`config.mk`:
```
export PLATFORM = asap7
export DESIGN_NAME = pipeline_hazard_ctrl
export DESIGN_NICKNAME = d
export VERILOG_FILES = /design/src/rtl/pipeline_hazard_ctrl_pkg.sv /design/src/rtl/pipeline_hazard_ctrl_hazard_cmp.sv /design/src/rtl/pipeline_hazard_ctrl.sv
export SDC_FILE = /design/constraint.sdc
export NUM_CORES = 1
export LEC_CHECK = 0
export BUFFER_PORTS_ARGS = -buffer_cell BUFx2_ASAP7_75t_R
export CORE_MARGIN = 2.5
export CORE_UTILIZATION = 45
export CORNER = BC
export CTS_BUF_LIST = BUFx4_ASAP7_75t_R BUFx8_ASAP7_75t_R
export DETAILED_ROUTE_END_ITERATION = 10
export PLACE_DENSITY = 0.79
export SLEW_MARGIN = 20
export SYNTH_ARGS = -nofsm -noshare
export SYNTH_HDL_FRONTEND = slang
export SYNTH_SLANG_ARGS = --single-unit
```
`constraint.sdc`:
```
# times in ps, capacitances in fF
create_clock -name clk -period 329 [get_ports clk]
set_input_delay 65.8 -clock clk [delete_from_list [all_inputs] [get_ports clk]]
set_output_delay 65.8 -clock clk [all_outputs]
set_load 5 [all_outputs]
```
`src/rtl/pipeline_hazard_ctrl_pkg.sv`:
```
// rtl/pipeline_hazard_ctrl_pkg.sv - shared types and constants for the pipeline hazard controller
package pipeline_hazard_ctrl_pkg;

    typedef enum logic [1:0] {
        FILL  = 2'd0,
        RUN   = 2'd1,
        STALL = 2'd2,
        WAIT  = 2'd3
    } hz_state_t;

    localparam logic [4:0] REG_ZERO  = 5'd0;
    localparam logic [1:0] FILL_LAST = 2'd3;

endpackage

```
`src/rtl/pipeline_hazard_ctrl_hazard_cmp.sv`:
```
// rtl/pipeline_hazard_ctrl_hazard_cmp.sv - RAW compare of the ID sources against one writer stage
module hazard_cmp
    import pipeline_hazard_ctrl_pkg::*;
(
    input  logic [4:0] id_rs,
    input  logic [4:0] id_rt,
    input  logic       id_uses_rt,
    input  logic       wr_en,
    input  logic [4:0] dest,
    output logic       hit
);

    // Register 0 is hardwired, so a write to it can never feed a reader.
    assign hit = wr_en && (dest != REG_ZERO) &&
                 ((dest == id_rs) || (id_uses_rt && (dest == id_rt)));

endmodule

```
`src/rtl/pipeline_hazard_ctrl.sv`:
```
// rtl/pipeline_hazard_ctrl.sv - stage-enable sequencer for the five-stage core; HAZARD_STATS_EN adds counters
module pipeline_hazard_ctrl
    import pipeline_hazard_ctrl_pkg::*;
#(
    parameter int CNT_W = 16
) (
    input  logic             clk,
    input  logic             rst,
    input  logic [4:0]       id_rs,
    input  logic [4:0]       id_rt,
    input  logic             id_uses_rt,
    input  logic             id_jump,
    input  logic             ex_reg_wr,
    input  logic [4:0]       ex_dest,
    input  logic             mem_reg_wr,
    input  logic [4:0]       mem_dest,
    input  logic             mem_busy,
`ifdef HAZARD_STATS_EN
    output logic [CNT_W-1:0] stall_cycles,
    output logic [CNT_W-1:0] wait_cycles,
    output logic [CNT_W-1:0] flush_count,
`endif
    output logic             pc_enable,
    output logic             if_id_enable,
    output logic             id_ex_enable,
    output logic             ex_mem_enable,
    output logic             mem_wb_enable,
    output logic             if_id_flush,
    output logic             id_ex_bubble,
    output logic             pc_jump_sel
);

    hz_state_t  state_q, state_d;
    logic [1:0] fill_cnt_q, fill_cnt_d;
    logic       ex_hit, mem_hit, hz;
    logic       take_wait, take_stall, take_jump;

    hazard_cmp u_cmp_ex (
        .id_rs      (id_rs),
        .id_rt      (id_rt),
        .id_uses_rt (id_uses_rt),
        .wr_en      (ex_reg_wr),
        .dest       (ex_dest),
        .hit        (ex_hit)
    );

    hazard_cmp u_cmp_mem (
        .id_rs      (id_rs),
        .id_rt      (id_rt),
        .id_uses_rt (id_uses_rt),
        .wr_en      (mem_reg_wr),
        .dest       (mem_dest),
        .hit        (mem_hit)
    );

    // WB writers are deliberately absent: the register bank writes before it reads.
    assign hz = ex_hit || mem_hit;

    always_ff @(posedge clk or posedge rst) begin
        if (rst) begin
            state_q    <= FILL;
            fill_cnt_q <= 2'd0;
        end else begin
            state_q    <= state_d;
            fill_cnt_q <= fill_cnt_d;
        end
    end

    always_comb begin
        state_d       = state_q;
        fill_cnt_d    = fill_cnt_q;
        pc_enable     = 1'b0;
        if_id_enable  = 1'b0;
        id_ex_enable  = 1'b0;
        ex_mem_enable = 1'b0;
        mem_wb_enable = 1'b0;
        if_id_flush   = 1'b0;
        id_ex_bubble  = 1'b0;
        pc_jump_sel   = 1'b0;
        take_wait     = 1'b0;
        take_stall    = 1'b0;
        take_jump     = 1'b0;

        if (state_q == FILL) begin
            pc_enable     = 1'b1;
            if_id_enable  = 1'b1;
            id_ex_enable  = (fill_cnt_q >= 2'd1);
            ex_mem_enable = (fill_cnt_q >= 2'd2);
            mem_wb_enable = (fill_cnt_q >= 2'd3);
            fill_cnt_d    = fill_cnt_q + 2'd1;
            if (fill_cnt_q == FILL_LAST) begin
                state_d = RUN;
            end
        end else if (mem_busy) begin
            take_wait = 1'b1;
            state_d   = WAIT;
        end else if (hz) begin
            take_stall    = 1'b1;
            id_ex_enable  = 1'b1;
            id_ex_bubble  = 1'b1;
            ex_mem_enable = 1'b1;
            mem_wb_enable = 1'b1;
            state_d       = STALL;
        end else begin
            take_jump     = id_jump;
            pc_enable     = 1'b1;
            if_id_enable  = 1'b1;
            id_ex_enable  = 1'b1;
            ex_mem_enable = 1'b1;
            mem_wb_enable = 1'b1;
            pc_jump_sel   = id_jump;
            if_id_flush   = id_jump;
            state_d       = RUN;
        end

        // Hold the whole pipeline quiet while reset is asserted.
        if (rst) begin
            pc_enable     = 1'b0;
            if_id_enable  = 1'b0;
            id_ex_enable  = 1'b0;
            ex_mem_enable = 1'b0;
            mem_wb_enable = 1'b0;
            if_id_flush   = 1'b0;
            id_ex_bubble  = 1'b0;
            pc_jump_sel   = 1'b0;
            take_wait     = 1'b0;
            take_stall    = 1'b0;
            take_jump     = 1'b0;
        end
    end

`ifdef HAZARD_STATS_EN
    localparam logic [CNT_W-1:0] CNT_ONE = {{(CNT_W-1){1'b0}}, 1'b1};

    always_ff @(posedge clk or posedge rst) begin
        if (rst) begin
            stall_cycles <= '0;
            wait_cycles  <= '0;
            flush_count  <= '0;
        end else begin
            if (take_stall && (stall_cycles != '1)) stall_cycles <= stall_cycles + CNT_ONE;
            if (take_wait  && (wait_cycles  != '1)) wait_cycles  <= wait_cycles  + CNT_ONE;
            if (take_jump  && (flush_count  != '1)) flush_count  <= flush_count  + CNT_ONE;
        end
    end
`else
    logic unused_flags;
    assign unused_flags = take_wait ^ take_stall ^ take_jump;
`endif

endmodule

```
==> results.md, run 1 <==
- The transition time at the pin with the least slew margin is 48.75 ps.
- The critical path data arrival time is 220 ps.
- The worst-path cell with the longest stage delay is AO33x2_ASAP7_75t_R.
- For this run, the number of Yosys warnings is 1.
- The root buffer cell is BUFx4_ASAP7_75t_R.
- In the finished design, the share of the clock period the worst path needs comes to 86.98%.
- The detail route stage leaves a number of antenna-violating nets equal to 0.
- The flow ran to the end, and the final reports show no timing, DRC or antenna violations.
- In the post-synthesis netlist, the biggest area contributors are XNOR2x2_ASAP7_75t_R 31%, DFFASRHQNx1_ASAP7_75t_R 18%, XNOR2x1_ASAP7_75t_R 13%.
- The overall track demand over capacity in global routing is 3.340%.
- The largest net degree at the start of global routing is 8.
- The number of slew-limit violations in the final report came to 0.
- After technology mapping, the gate count stands at 60.
- The first detailed-routing pass took 2 iterations.
- The share of final-layout standard cells stronger than drive strength 1 is 64.29%.
- Summing all non-filler instances in the final layout gives an area of 12.03 sq um.
- The I/O pin count is 35.
- Post-CTS timing repair inserted 0 buffers for setup.
- The count of hold buffers inserted by post-cts repair is 0.
- The mean cell area of the mapped netlist is 0.1397 sq um.
- The area growth from synthesis to layout is 43.49%.
- Power spread over the standard cell area amounts to 8828 nW/um^2.
- The HPWL after detailed placement is 231.1 microns.
- The number of flip-flops and latches in the synthesized netlist is 4.
- The via count of the first global-routing pass is 724.
- The latest clock arrival within the worst-skew pair is 33 ps.
- The total via count after detailed routing is 700.
- The worst hold margin is 43.50 ps.
- TritonCTS built the clock tree.
- On the worst path, the slowest cell contributes a delay of 31 ps.
- The utilization of the core after routing is 69.62%.
- The detailed-route wire length per cell is 1.914 microns.
- The cell family with the largest share of critical-path delay is simple AND/OR/NAND/NOR gates.
- The distinct cell type count after synthesis is 22.
- The placeable core area is 17.28 sq um.
- Using the TritonRoute via totals, the vias-per-cell ratio works out to 5.469.
- Post-CTS repair changed the size of 0 cells.
- Once the floorplan was initialized, standard cells occupied 48.52% of the core.
- The final critical delay including setup and external delays is 286.2 ps.
- The cell with the most instances after synthesis is XNOR2x2_ASAP7_75t_R.
- After the first detailed-routing iteration, the DRC count stood at 12.
- The floorplan step set the die width to 9.316 microns.
- VDD sags by at most 3.078 mV.
- The leakage component of the power is 7.649 nW.
- The biggest area contributor in the post-synthesis netlist is XNOR2x2_ASAP7_75t_R.
- In the synthesized netlist the async set-or-reset flop fraction comes to 100.0%.
- The first-pass GRT wire length is 367 microns.
- Of all nets on the critical path, the largest fanout is 5.
- The final worst-path setup slack is 42.83 ps.
- At the worst endpoint, the required time is 263 ps.
- In this run the deepest clock path goes through 2 buffers.
- Setup violations remaining at the end of the flow were counted as 0.
- The global route total overflow is 0.
- The die covers 86.79 sq um.
- The post-route clock skew is 0.5454 ps.
- The worst min-delay path class is primary input to async pin.
- Fill cells in the final layout number 112.
- The count of antenna diodes in the layout is 0.
- In the synthesized netlist, the cells that appear most often are 16 x XNOR2x2_ASAP7_75t_R, 6 x XNOR2x1_ASAP7_75t_R, 4 x AND2x2_ASAP7_75t_R, 4 x DFFASRHQNx1_ASAP7_75t_R.
- The worst setup path is captured at an output pin.
- The number of buffers added on ports is 34.
- The placement row count is 15.
- Counting the buffers created by CTS gives 3.
- The maximum clock rate is 3.494 GHz.
- Timing analysis after detailed placement gives a worst setup slack of 44.45 ps.
- The die height is 9.316 microns.
- The critical path startpoint category is a primary input.
- Sequential cells were found to cover 18.09% of the synthesized design area.
- Among all flip-flop cells after synthesis, the most frequent one is DFFASRHQNx1_ASAP7_75t_R.
- The number of buffers and inverters on the critical path is 2.
- The synthesized design devotes to its leading area cell type 30.61% of total area.
- In the final design database the tool counted 127 nets.
- Setup repair after global routing left no endpoint under its margin.
- The number of max-cap violations is 0.
- The total negative slack for setup checks is 0 ps.
- The final hold violation count was 0.
- The signal on the critical path passes through BUFx2 > XNOR2x2 > AND4x2 > AO21x1 > AO33x2 > AND4x2 > BUFx2.
- The DRC violation count after routing is 0.
- Clock-pin slew was measured on the worst setup and hold paths at 8 ps.
- Measured against its own limit, the worst slew margin works out to 84.77%.
- At the end of routability-driven placement, the weighted congestion stood at 0.4867.
- The mapped netlist covers 8.383 sq um.
- The final layout contains routed wiring with a total length of 245 microns.
- The worst register-to-register path has a setup slack of 208 ps.
- The placed instance area is 11.72 sq um.
- The kind of critical path is primary input to output pin.
- In this run the number of H-tree levels came out at 1.
- The total number of clock tree sinks is 4.
[logic make-up after synthesis]
logic type	share of synthesized area, %
DFF	18.09
AOI/OAI and AO/OA	13.91
and+or+nand+nor	21.04
buffers and inverters	3.304
xor gates and xnor gates	43.13
other	0.5217
[layer usage]
layer | part of all wire [%] | GRT usage, % | wire length (microns)
M5 | 11 | 2.714 | 26
M7 | 0 | 0 | 0
M3 | 39 | 5.845 | 96
M2 | 33 | 5.276 | 81
M4 | 16 | 2.917 | 40
M6 | 0 | 0 | 0
[worst register-to-register path: cells and delay by family (launching register included)]
kind          cells  stage delay (ps)
xor+xnor          1               22
flops             1               42
simple gates      2               44
[final cells by class]
class                      count  area, sq um  area share, %
multi-input combinational     50        6.546          54.42
timing repair buffer          34        2.479          20.61
sequential                     4        1.516          12.61
tap                           30       0.8748          7.273
clock buffer                   3       0.3062          2.545
tie                            4       0.1750          1.455
inverter                       3       0.1312          1.091
[per-stage QoR]
stage / power [mW] / cells
6_report: 0.1062 / 128
5_1_grt: 0.1092 / 128
4_1_cts: 0.1065 / 128
3_5_place_dp: 0.07759 / 125
3_3_place_gp: 0.07683 / 125
2_1_floorplan: 0.06170 / 63
[path summary, 6_finish.rpt]
check                         startpoint             to  cells past startpoint
min                                  rst     state_q[0]                      2
max in group asynchronous            rst  fill_cnt_q[0]                      2
min in group clk                mem_busy     state_q[1]                      2
min reg2reg                fill_cnt_q[1]  fill_cnt_q[1]                      1
max                           ex_dest[0]   id_ex_bubble                      7
max reg2reg                   state_q[0]  fill_cnt_q[1]                      3
[registers in the layout, indices dropped and copies added (netlist names)]
signal      count
fill_cnt_q      2
state_q         2
[placed cells by master (no fill, tap or decap)]
cell and n:
AND4x2_ASAP7_75t_R 2, AO33x2_ASAP7_75t_R 1, NOR2x1_ASAP7_75t_R 3, AND3x1_ASAP7_75t_R 1
OR5x1_ASAP7_75t_R 2, AOI211x1_ASAP7_75t_R 1, XNOR2x2_ASAP7_75t_R 16, AND4x1_ASAP7_75t_R 1
BUFx2_ASAP7_75t_R 34, OR3x1_ASAP7_75t_R 1, AND2x2_ASAP7_75t_R 4, OA21x2_ASAP7_75t_R 2
INVx1_ASAP7_75t_R 3, XNOR2x1_ASAP7_75t_R 6, OR2x2_ASAP7_75t_R 1, DFFASRHQNx1_ASAP7_75t_R 4
AO21x1_ASAP7_75t_R 3, NAND2x1_ASAP7_75t_R 1, OAI22x1_ASAP7_75t_R 1, TIEHIx1_ASAP7_75t_R 4
AND5x1_ASAP7_75t_R 2, AOI21x1_ASAP7_75t_R 2, BUFx4_ASAP7_75t_R 3
[report_power, final]
group	leakage, nW	internal (mW)	switching [mW]
Combinational	6.95	0.0290	0.0191
Sequential	0.473	0.0228	0.00624
Clock	0.228	0.0216	0.00746
Total	7.65	0.0734	0.0328
Note: power is estimated with default switching activity, not from simulation.
==> run 2: changes to the inputs <==
CTS_BUF_LIST = default   (was BUFx4_ASAP7_75t_R BUFx8_ASAP7_75t_R)
==> run 2 against run 1 <==
First-iteration DRC count decreased by 67%. Flip-flop and latch count is the same. Worst setup slack improved by 0.87 ps. Total power shrank 9.0%. Largest cell class unchanged. Largest power group unchanged.
==> results.md, run 2 (synthesized netlist as in run 1, its figures left out) <==
- The share of final-layout standard cells stronger than drive strength 1 is 64.29% (unchanged).
- The highest cell delay on the worst timing path came to 31 ps (about the same).
- Most frequent cells in the layout: 37 x BUFx2_ASAP7_75t_R, 16 x XNOR2x2_ASAP7_75t_R, 6 x XNOR2x1_ASAP7_75t_R (was 34 x BUFx2_ASAP7_75t_R, 16 x XNOR2x2_ASAP7_75t_R, 6 x XNOR2x1_ASAP7_75t_R).
- The area added between synthesis and finish is 42.44% (was 43.49%).
- Unrepaired setup endpoints after global routing: no (unchanged).
- The pre-CTS setup slack is 44.45 ps (unchanged).
- The final number of setup-violating endpoints is 0 (unchanged).
- The I/O pin count is 35 (unchanged).
- The total number of clock tree sinks was 4 (unchanged).
- The DRC marker count from the first detailed-route iteration is 4 (was 12).
- The category of the worst setup path capture point is an output pin (unchanged).
- The number of slew-limit violations in the final report came to 0 (unchanged).
- The final hold violation count is 0 (unchanged).
- The overall track demand over capacity in global routing was 3.333% (was 3.340%).
- The number of fill cells is 113 (was 112).
- The die height is 9.316 microns (unchanged).
- The number of routed nets with antenna violations is 0 (unchanged).
- The largest buffer count on any clock path is 2 (unchanged).
- The largest net degree at the start of global routing is 8 (unchanged).
- The H-tree depth is 1 (unchanged).
- Leading registers by flop count: fill_cnt_q x2, state_q x2 (unchanged).
- The post-route clock skew is 0.9782 ps (was 0.5454 ps).
- The net count reported at finish is 127 (unchanged).
- The critical path data arrival time is 220 ps (about the same).
- The final critical delay including setup and external delays is 285.3 ps (was 286.2 ps).
- Series of cell instances along the critical path: BUFx2 > XNOR2x2 > AND4x2 > AO21x1 > AO33x2 > AND4x2 > BUFx2 (unchanged).
- The initial cell density of the core came to 48.52% (unchanged).
- The logic depth of the worst register-to-register path is 3 (unchanged).
- The width of the chip was 9.316 microns (unchanged).
- The DRC violation count after routing is 0 (unchanged).
- The count of hold buffers inserted by post-cts repair is 0 (unchanged).
- The number of buffers added on ports is 34 (unchanged).
- The placed instance area is 11.72 sq um (unchanged).
- The via count of the first global-routing pass was 726 (was 724).
- The detailed-route wire length per cell came to 1.906 microns (was 1.914 microns).
- The placeable core area is 17.28 sq um (unchanged).
- The total via count after detailed routing is 689 (was 700).
- The count of TritonRoute iterations in the first routing pass was 2 (unchanged).
- The root buffer cell was BUFx2_ASAP7_75t_R (was BUFx4_ASAP7_75t_R).
- The total negative slack for setup checks is 0 ps (unchanged).
- The worst min-delay path class is primary input to async pin (unchanged).
- The number of buffers added for setup after CTS is 0 (unchanged).
- The number of buffers inserted during clock tree synthesis is 3 (unchanged).
- The maximum clock rate is 3.505 GHz (was 3.494 GHz).
- The leakage component of the power was 7.552 nW (was 7.649 nW).
- The power per cell area is 8095 nW/um^2 (was 8828 nW/um^2).
- The floorplan die area is 86.79 sq um (unchanged).
- The period utilization is 86.72% (was 86.98%).
- Outcome: finished clean (unchanged).
- The number of cells on the critical path is 7 (unchanged).
- The finished layout cell area is 11.94 sq um (was 12.03 sq um).
- The worst-path cell with the longest stage delay is AO33x2_ASAP7_75t_R (unchanged).
- The placement row count is 15 (unchanged).
- The final worst-path setup slack was 43.70 ps (was 42.83 ps).
- The maximum ir drop on the vdd rail was 2.671 mV (was 3.078 mV).
- The first-pass GRT wire length came to 366 microns (was 367 microns).
- The clock tree from TritonCTS is done (unchanged).
- The count of antenna diodes in the layout is 0 (unchanged).
- The critical path startpoint category is a primary input (unchanged).
- The worst path required time was 263 ps (about the same).
- The transition time at the pin with the least slew margin was 48.95 ps (was 48.75 ps).
- The cell family with the largest share of critical-path delay is simple AND/OR/NAND/NOR gates (unchanged).
- The kind of critical path was primary input to output pin (unchanged).
- The total power draw is 0.09666 mW (was 0.1062 mW).
- The clock transition at the register clock pins on the worst setup and hold paths after CTS is 8 ps (about the same).
- The biggest fanout along the worst timing path was 5 (unchanged).
- The count of buffering cells on the critical path with inverters included is 2 (unchanged).
- The global route total overflow is 0 (unchanged).
- The most frequent standard cell in the layout excluding fill and tap cells is BUFx2_ASAP7_75t_R (unchanged).
- The latest clock arrival within the worst-skew pair came to 25 ps (was 33 ps).
- The via density per instance is 5.383 (was 5.469).
- The HPWL after detailed placement came to 231.1 microns (unchanged).
- The total wirelength of the detailed-routed design is 244 microns (was 245 microns).
- The placer congestion estimate is 0.4867 (unchanged).
- The count of cells resized by post-cts repair is 0 (unchanged).
- The normalized max-slew margin was 84.70% (was 84.77%).
- The number of max-cap violations is 0 (unchanged).
==> run 2: through the flow <==
stage	cells	hold slack [ps]	util, %
after floorplan	63	56.51	-
after global placement	125	58.70	67.85
after detailed placement	125	58.89	67.85
after CTS	128	51.33	69.11
after global routing	128	51.54	69.11
final	128	50.91	69.11
==> run 2: worst register-to-register path, delay by kind of cell (launching register included) <==
| kind | cells | stage delay [ps] |
|---|---|---|
| AND/OR/NAND/NOR | 2 | 44 |
| XOR/XNOR | 1 | 22 |
| flip-flops | 1 | 42 |
==> run 2: final cells by class <==
cell class | count | area, sq um | area share, %
flip-flops and latches | 4 | 1.516 | 12.70
clock buffers | 3 | 0.2187 | 1.832
multi-input cells | 50 | 6.546 | 54.82
inverters | 3 | 0.1312 | 1.099
repair buffers | 34 | 2.479 | 20.76
tie cells | 4 | 0.1750 | 1.465
well taps | 30 | 0.8748 | 7.326
==> run 2: worst paths after layout <==
check | slack (ps) | to | start
setup reg to reg | 208 | fill_cnt_q[1] | state_q[0]
setup / recovery | 44 | id_ex_bubble | ex_dest[0]
max in group asynchronous | 266 | fill_cnt_q[0] | rst
hold reg to reg | 59 | fill_cnt_q[1] | fill_cnt_q[1]
hold / removal | 51 | state_q[0] | rst
min in group clk | 59 | fill_cnt_q[1] | fill_cnt_q[1]
==> run 2: power by group <==
group	internal, mW	switching, mW
sequential	0.0228	0.00622
combinational	0.0290	0.0191
clock	0.0120	0.00752
==> run 2: per-layer routing <==
layer	wire [microns]	global-route usage (%)
M6	0	0
M3	96	5.845
M4	41	2.917
M2	81	5.236
M5	25	2.714
M7	0	0
==> run 3: changes to the inputs <==
CORE_MARGIN = default   (was 2.5)
==> run 3 against run 2 <==
Clock skew fell by 0.26 ps. Critical path type unchanged. Highest routed layer unchanged. Register-to-register slack hardly changed. Hold slack got worse by 0.16 ps. Fmax shrank 0.65%. Largest cell class unchanged. Clock power about the same. Cell area unchanged.
==> results.md, run 3 (synthesized netlist as in run 1, its figures left out) <==
- Outcome: finished clean (unchanged).
- The count of hold buffers inserted by post-cts repair is 0 (unchanged).
- The total number of clock tree sinks is 4 (unchanged).
- The biggest fanout along the worst timing path was 5 (unchanged).
- The final worst-path setup slack came to 41.84 ps (was 43.70 ps).
- The final hold violation count came to 0 (unchanged).
- The width of the chip was 6.316 microns (was 9.316 microns).
- The via count of the first global-routing pass was 766 (was 726).
- The number of max-cap violations is 0 (unchanged).
- Leading registers by flop count: fill_cnt_q x2, state_q x2 (unchanged).
- The number of slew-limit violations in the final report is 0 (unchanged).
- Unrepaired setup endpoints after global routing: no (unchanged).
- The total negative slack for setup checks is 0 ps (unchanged).
- The root buffer cell was BUFx2_ASAP7_75t_R (unchanged).
- The detailed-routing wirelength on M2 is 59 microns (was 81 microns).
- The largest net degree at the start of global routing is 8 (unchanged).
- The net count reported at finish is 127 (unchanged).
- The number of buffers inserted during clock tree synthesis is 3 (unchanged).
- The placeable core area came to 17.28 sq um (unchanged).
- The initial cell density of the core is 48.52% (unchanged).
- The leakage component of the power is 7.552 nW (unchanged).
- The utilization of the core after routing was 69.11% (unchanged).
- The H-tree depth is 1 (unchanged).
- The placed instance area was 11.72 sq um (unchanged).
- The kind of critical path is primary input to output pin (unchanged).
- Counting stages on the worst path, the most repeated cell is BUFx2_ASAP7_75t_R.
- The reg2reg setup slack is 208 ps (about the same).
- Series of cell instances along the critical path: BUFx2 > XNOR2x2 > AND5x1 > AO21x1 > AO33x2 > AND4x2 > BUFx2 (was BUFx2 > XNOR2x2 > AND4x2 > AO21x1 > AO33x2 > AND4x2 > BUFx2).
- The global route total overflow is 0 (unchanged).
- The I/O pin count came to 35 (unchanged).
- The HPWL after detailed placement came to 171.6 microns (was 231.1 microns).
- The worst min-delay path class is primary input to async pin (unchanged).
- The count of buffering cells on the critical path with inverters included is 2 (unchanged).
- The count of TritonRoute iterations in the first routing pass was 2 (unchanged).
- The finished layout cell area is 11.94 sq um (unchanged).
- The detailed-route wire length per cell is 1.477 microns (was 1.906 microns).
- The first-pass GRT wire length came to 313 microns (was 366 microns).
- The DRC violation count after routing was 0 (unchanged).
- The placer congestion estimate came to 0.4858 (was 0.4867).
- The post-route clock skew is 0.7220 ps (was 0.9782 ps).
- The critical path startpoint category was a primary input (unchanged).
- The share of final-layout standard cells stronger than drive strength 1 is 64.29% (unchanged).
- The overall track demand over capacity in global routing came to 5.984% (was 3.333%).
- The number of fill cells came to 98 (was 113).
- The worst path required time is 263 ps (about the same).
- The maximum clock rate is 3.482 GHz (was 3.505 GHz).
- Most frequent cells in the layout: 37 x BUFx2_ASAP7_75t_R, 16 x XNOR2x2_ASAP7_75t_R, 6 x XNOR2x1_ASAP7_75t_R (unchanged).
- The M4 wirelength from detailed routing came to 22 microns (was 41 microns).
- The largest buffer count on any clock path was 2 (unchanged).
- The pre-CTS setup slack is 45.27 ps (was 44.45 ps).
- The placement row count is 15 (unchanged).
- The count of cells resized by post-cts repair was 0 (unchanged).
- The period utilization is 87.28% (was 86.72%).
- The most frequent standard cell in the layout excluding fill and tap cells is BUFx2_ASAP7_75t_R (unchanged).
- The category of the worst setup path capture point is an output pin (unchanged).
- The DRC marker count from the first detailed-route iteration is 1 (was 4).
- The capturing point of the worst reg2reg path is fill_cnt_q[1] (unchanged).
- The reg-to-reg critical path startpoint is state_q[0] (unchanged).
- The number of buffers added on ports is 34 (unchanged).
- The final critical delay including setup and external delays came to 287.2 ps (was 285.3 ps).
- The clock transition at the register clock pins on the worst setup and hold paths after CTS is 7 ps (was 8 ps).
- The maximum ir drop on the vdd rail is 2.409 mV (was 2.671 mV).
- The clock tree from TritonCTS is done (unchanged).
- The logic depth of the worst register-to-register path is 3 (unchanged).
- The total power draw is 0.09689 mW (was 0.09666 mW).
- The count of antenna diodes in the layout came to 0 (unchanged).
- The normalized max-slew margin was 85.20% (was 84.70%).
- The M3 routed wirelength is 91 microns (was 96 microns).
- The area added between synthesis and finish came to 42.44% (unchanged).
- The die height was 6.316 microns (was 9.316 microns).
- The final number of setup-violating endpoints was 0 (unchanged).
- The power per cell area was 8114 nW/um^2 (was 8095 nW/um^2).
- The total wirelength of the detailed-routed design came to 189 microns (was 244 microns).
- The number of routed nets with antenna violations is 0 (unchanged).
- The via density per instance is 5.477 (was 5.383).
- The latest clock arrival within the worst-skew pair was 25 ps (about the same).
- The worst-path cell with the longest stage delay is AO33x2_ASAP7_75t_R (unchanged).
- The highest cell delay on the worst timing path came to 31 ps (about the same).
- The transition time at the pin with the least slew margin is 47.37 ps (was 48.95 ps).
- The total via count after detailed routing came to 701 (was 689).
- The critical path data arrival time was 221 ps (was 220 ps).
- The floorplan die area is 39.89 sq um (was 86.79 sq um).
- The cell family with the largest share of critical-path delay is simple AND/OR/NAND/NOR gates (unchanged).
- The number of buffers added for setup after CTS came to 0 (unchanged).
-- run 3: cell counts in the layout (fill, tap and decap cells not counted) --
No cell type changed its count.
-- run 3: metrics by stage --
step	std cells	hold slack [ps]
after detailed placement	125	59.91
after CTS	128	51.08
after global routing	128	51.37
after global placement	125	58.66
after floorplan	63	56.51
final	128	50.75
-- run 3: worst max-delay path by stage --
stage               startpoint  depth (start not counted)           end  slack (ps)
global route        ex_dest[3]                          7  id_ex_bubble          41
finish              ex_dest[1]                          7  id_ex_bubble          42
detailed placement  ex_dest[0]                          7  id_ex_bubble          45
CTS                 ex_dest[0]                          7  id_ex_bubble          43
floorplan             id_rs[1]                          6     pc_enable          58
global placement    ex_dest[1]                          7  id_ex_bubble          46
-- run 3: layout make-up --
class	instances	area, sq um	area share, %
well taps	30	0.8748	7.326
inverters	3	0.1312	1.099
repair buffers	34	2.479	20.76
tie cells	4	0.1750	1.465
multi-input cells	50	6.546	54.82
clock buffers	3	0.2187	1.832
flip-flops and latches	4	1.516	12.70
-- run 3: metal layers --
metal  up-vias  global-route usage [%]  part of all wire, %
M3          65                   12.04                   48
M1         275                       -                    -
M4          20                   2.577                   12
M2         341                   10.70                   31
M7           -                       0                    0
M5           0                   4.110                  8.5
M6           0                       0                    0
-- run 3: where the power goes --
group | total [mW] | switching (mW) | internal, mW
Combinational | 0.0480 | 0.0190 | 0.0290
Clock | 0.0196 | 0.00759 | 0.0120
Sequential | 0.0293 | 0.00653 | 0.0228
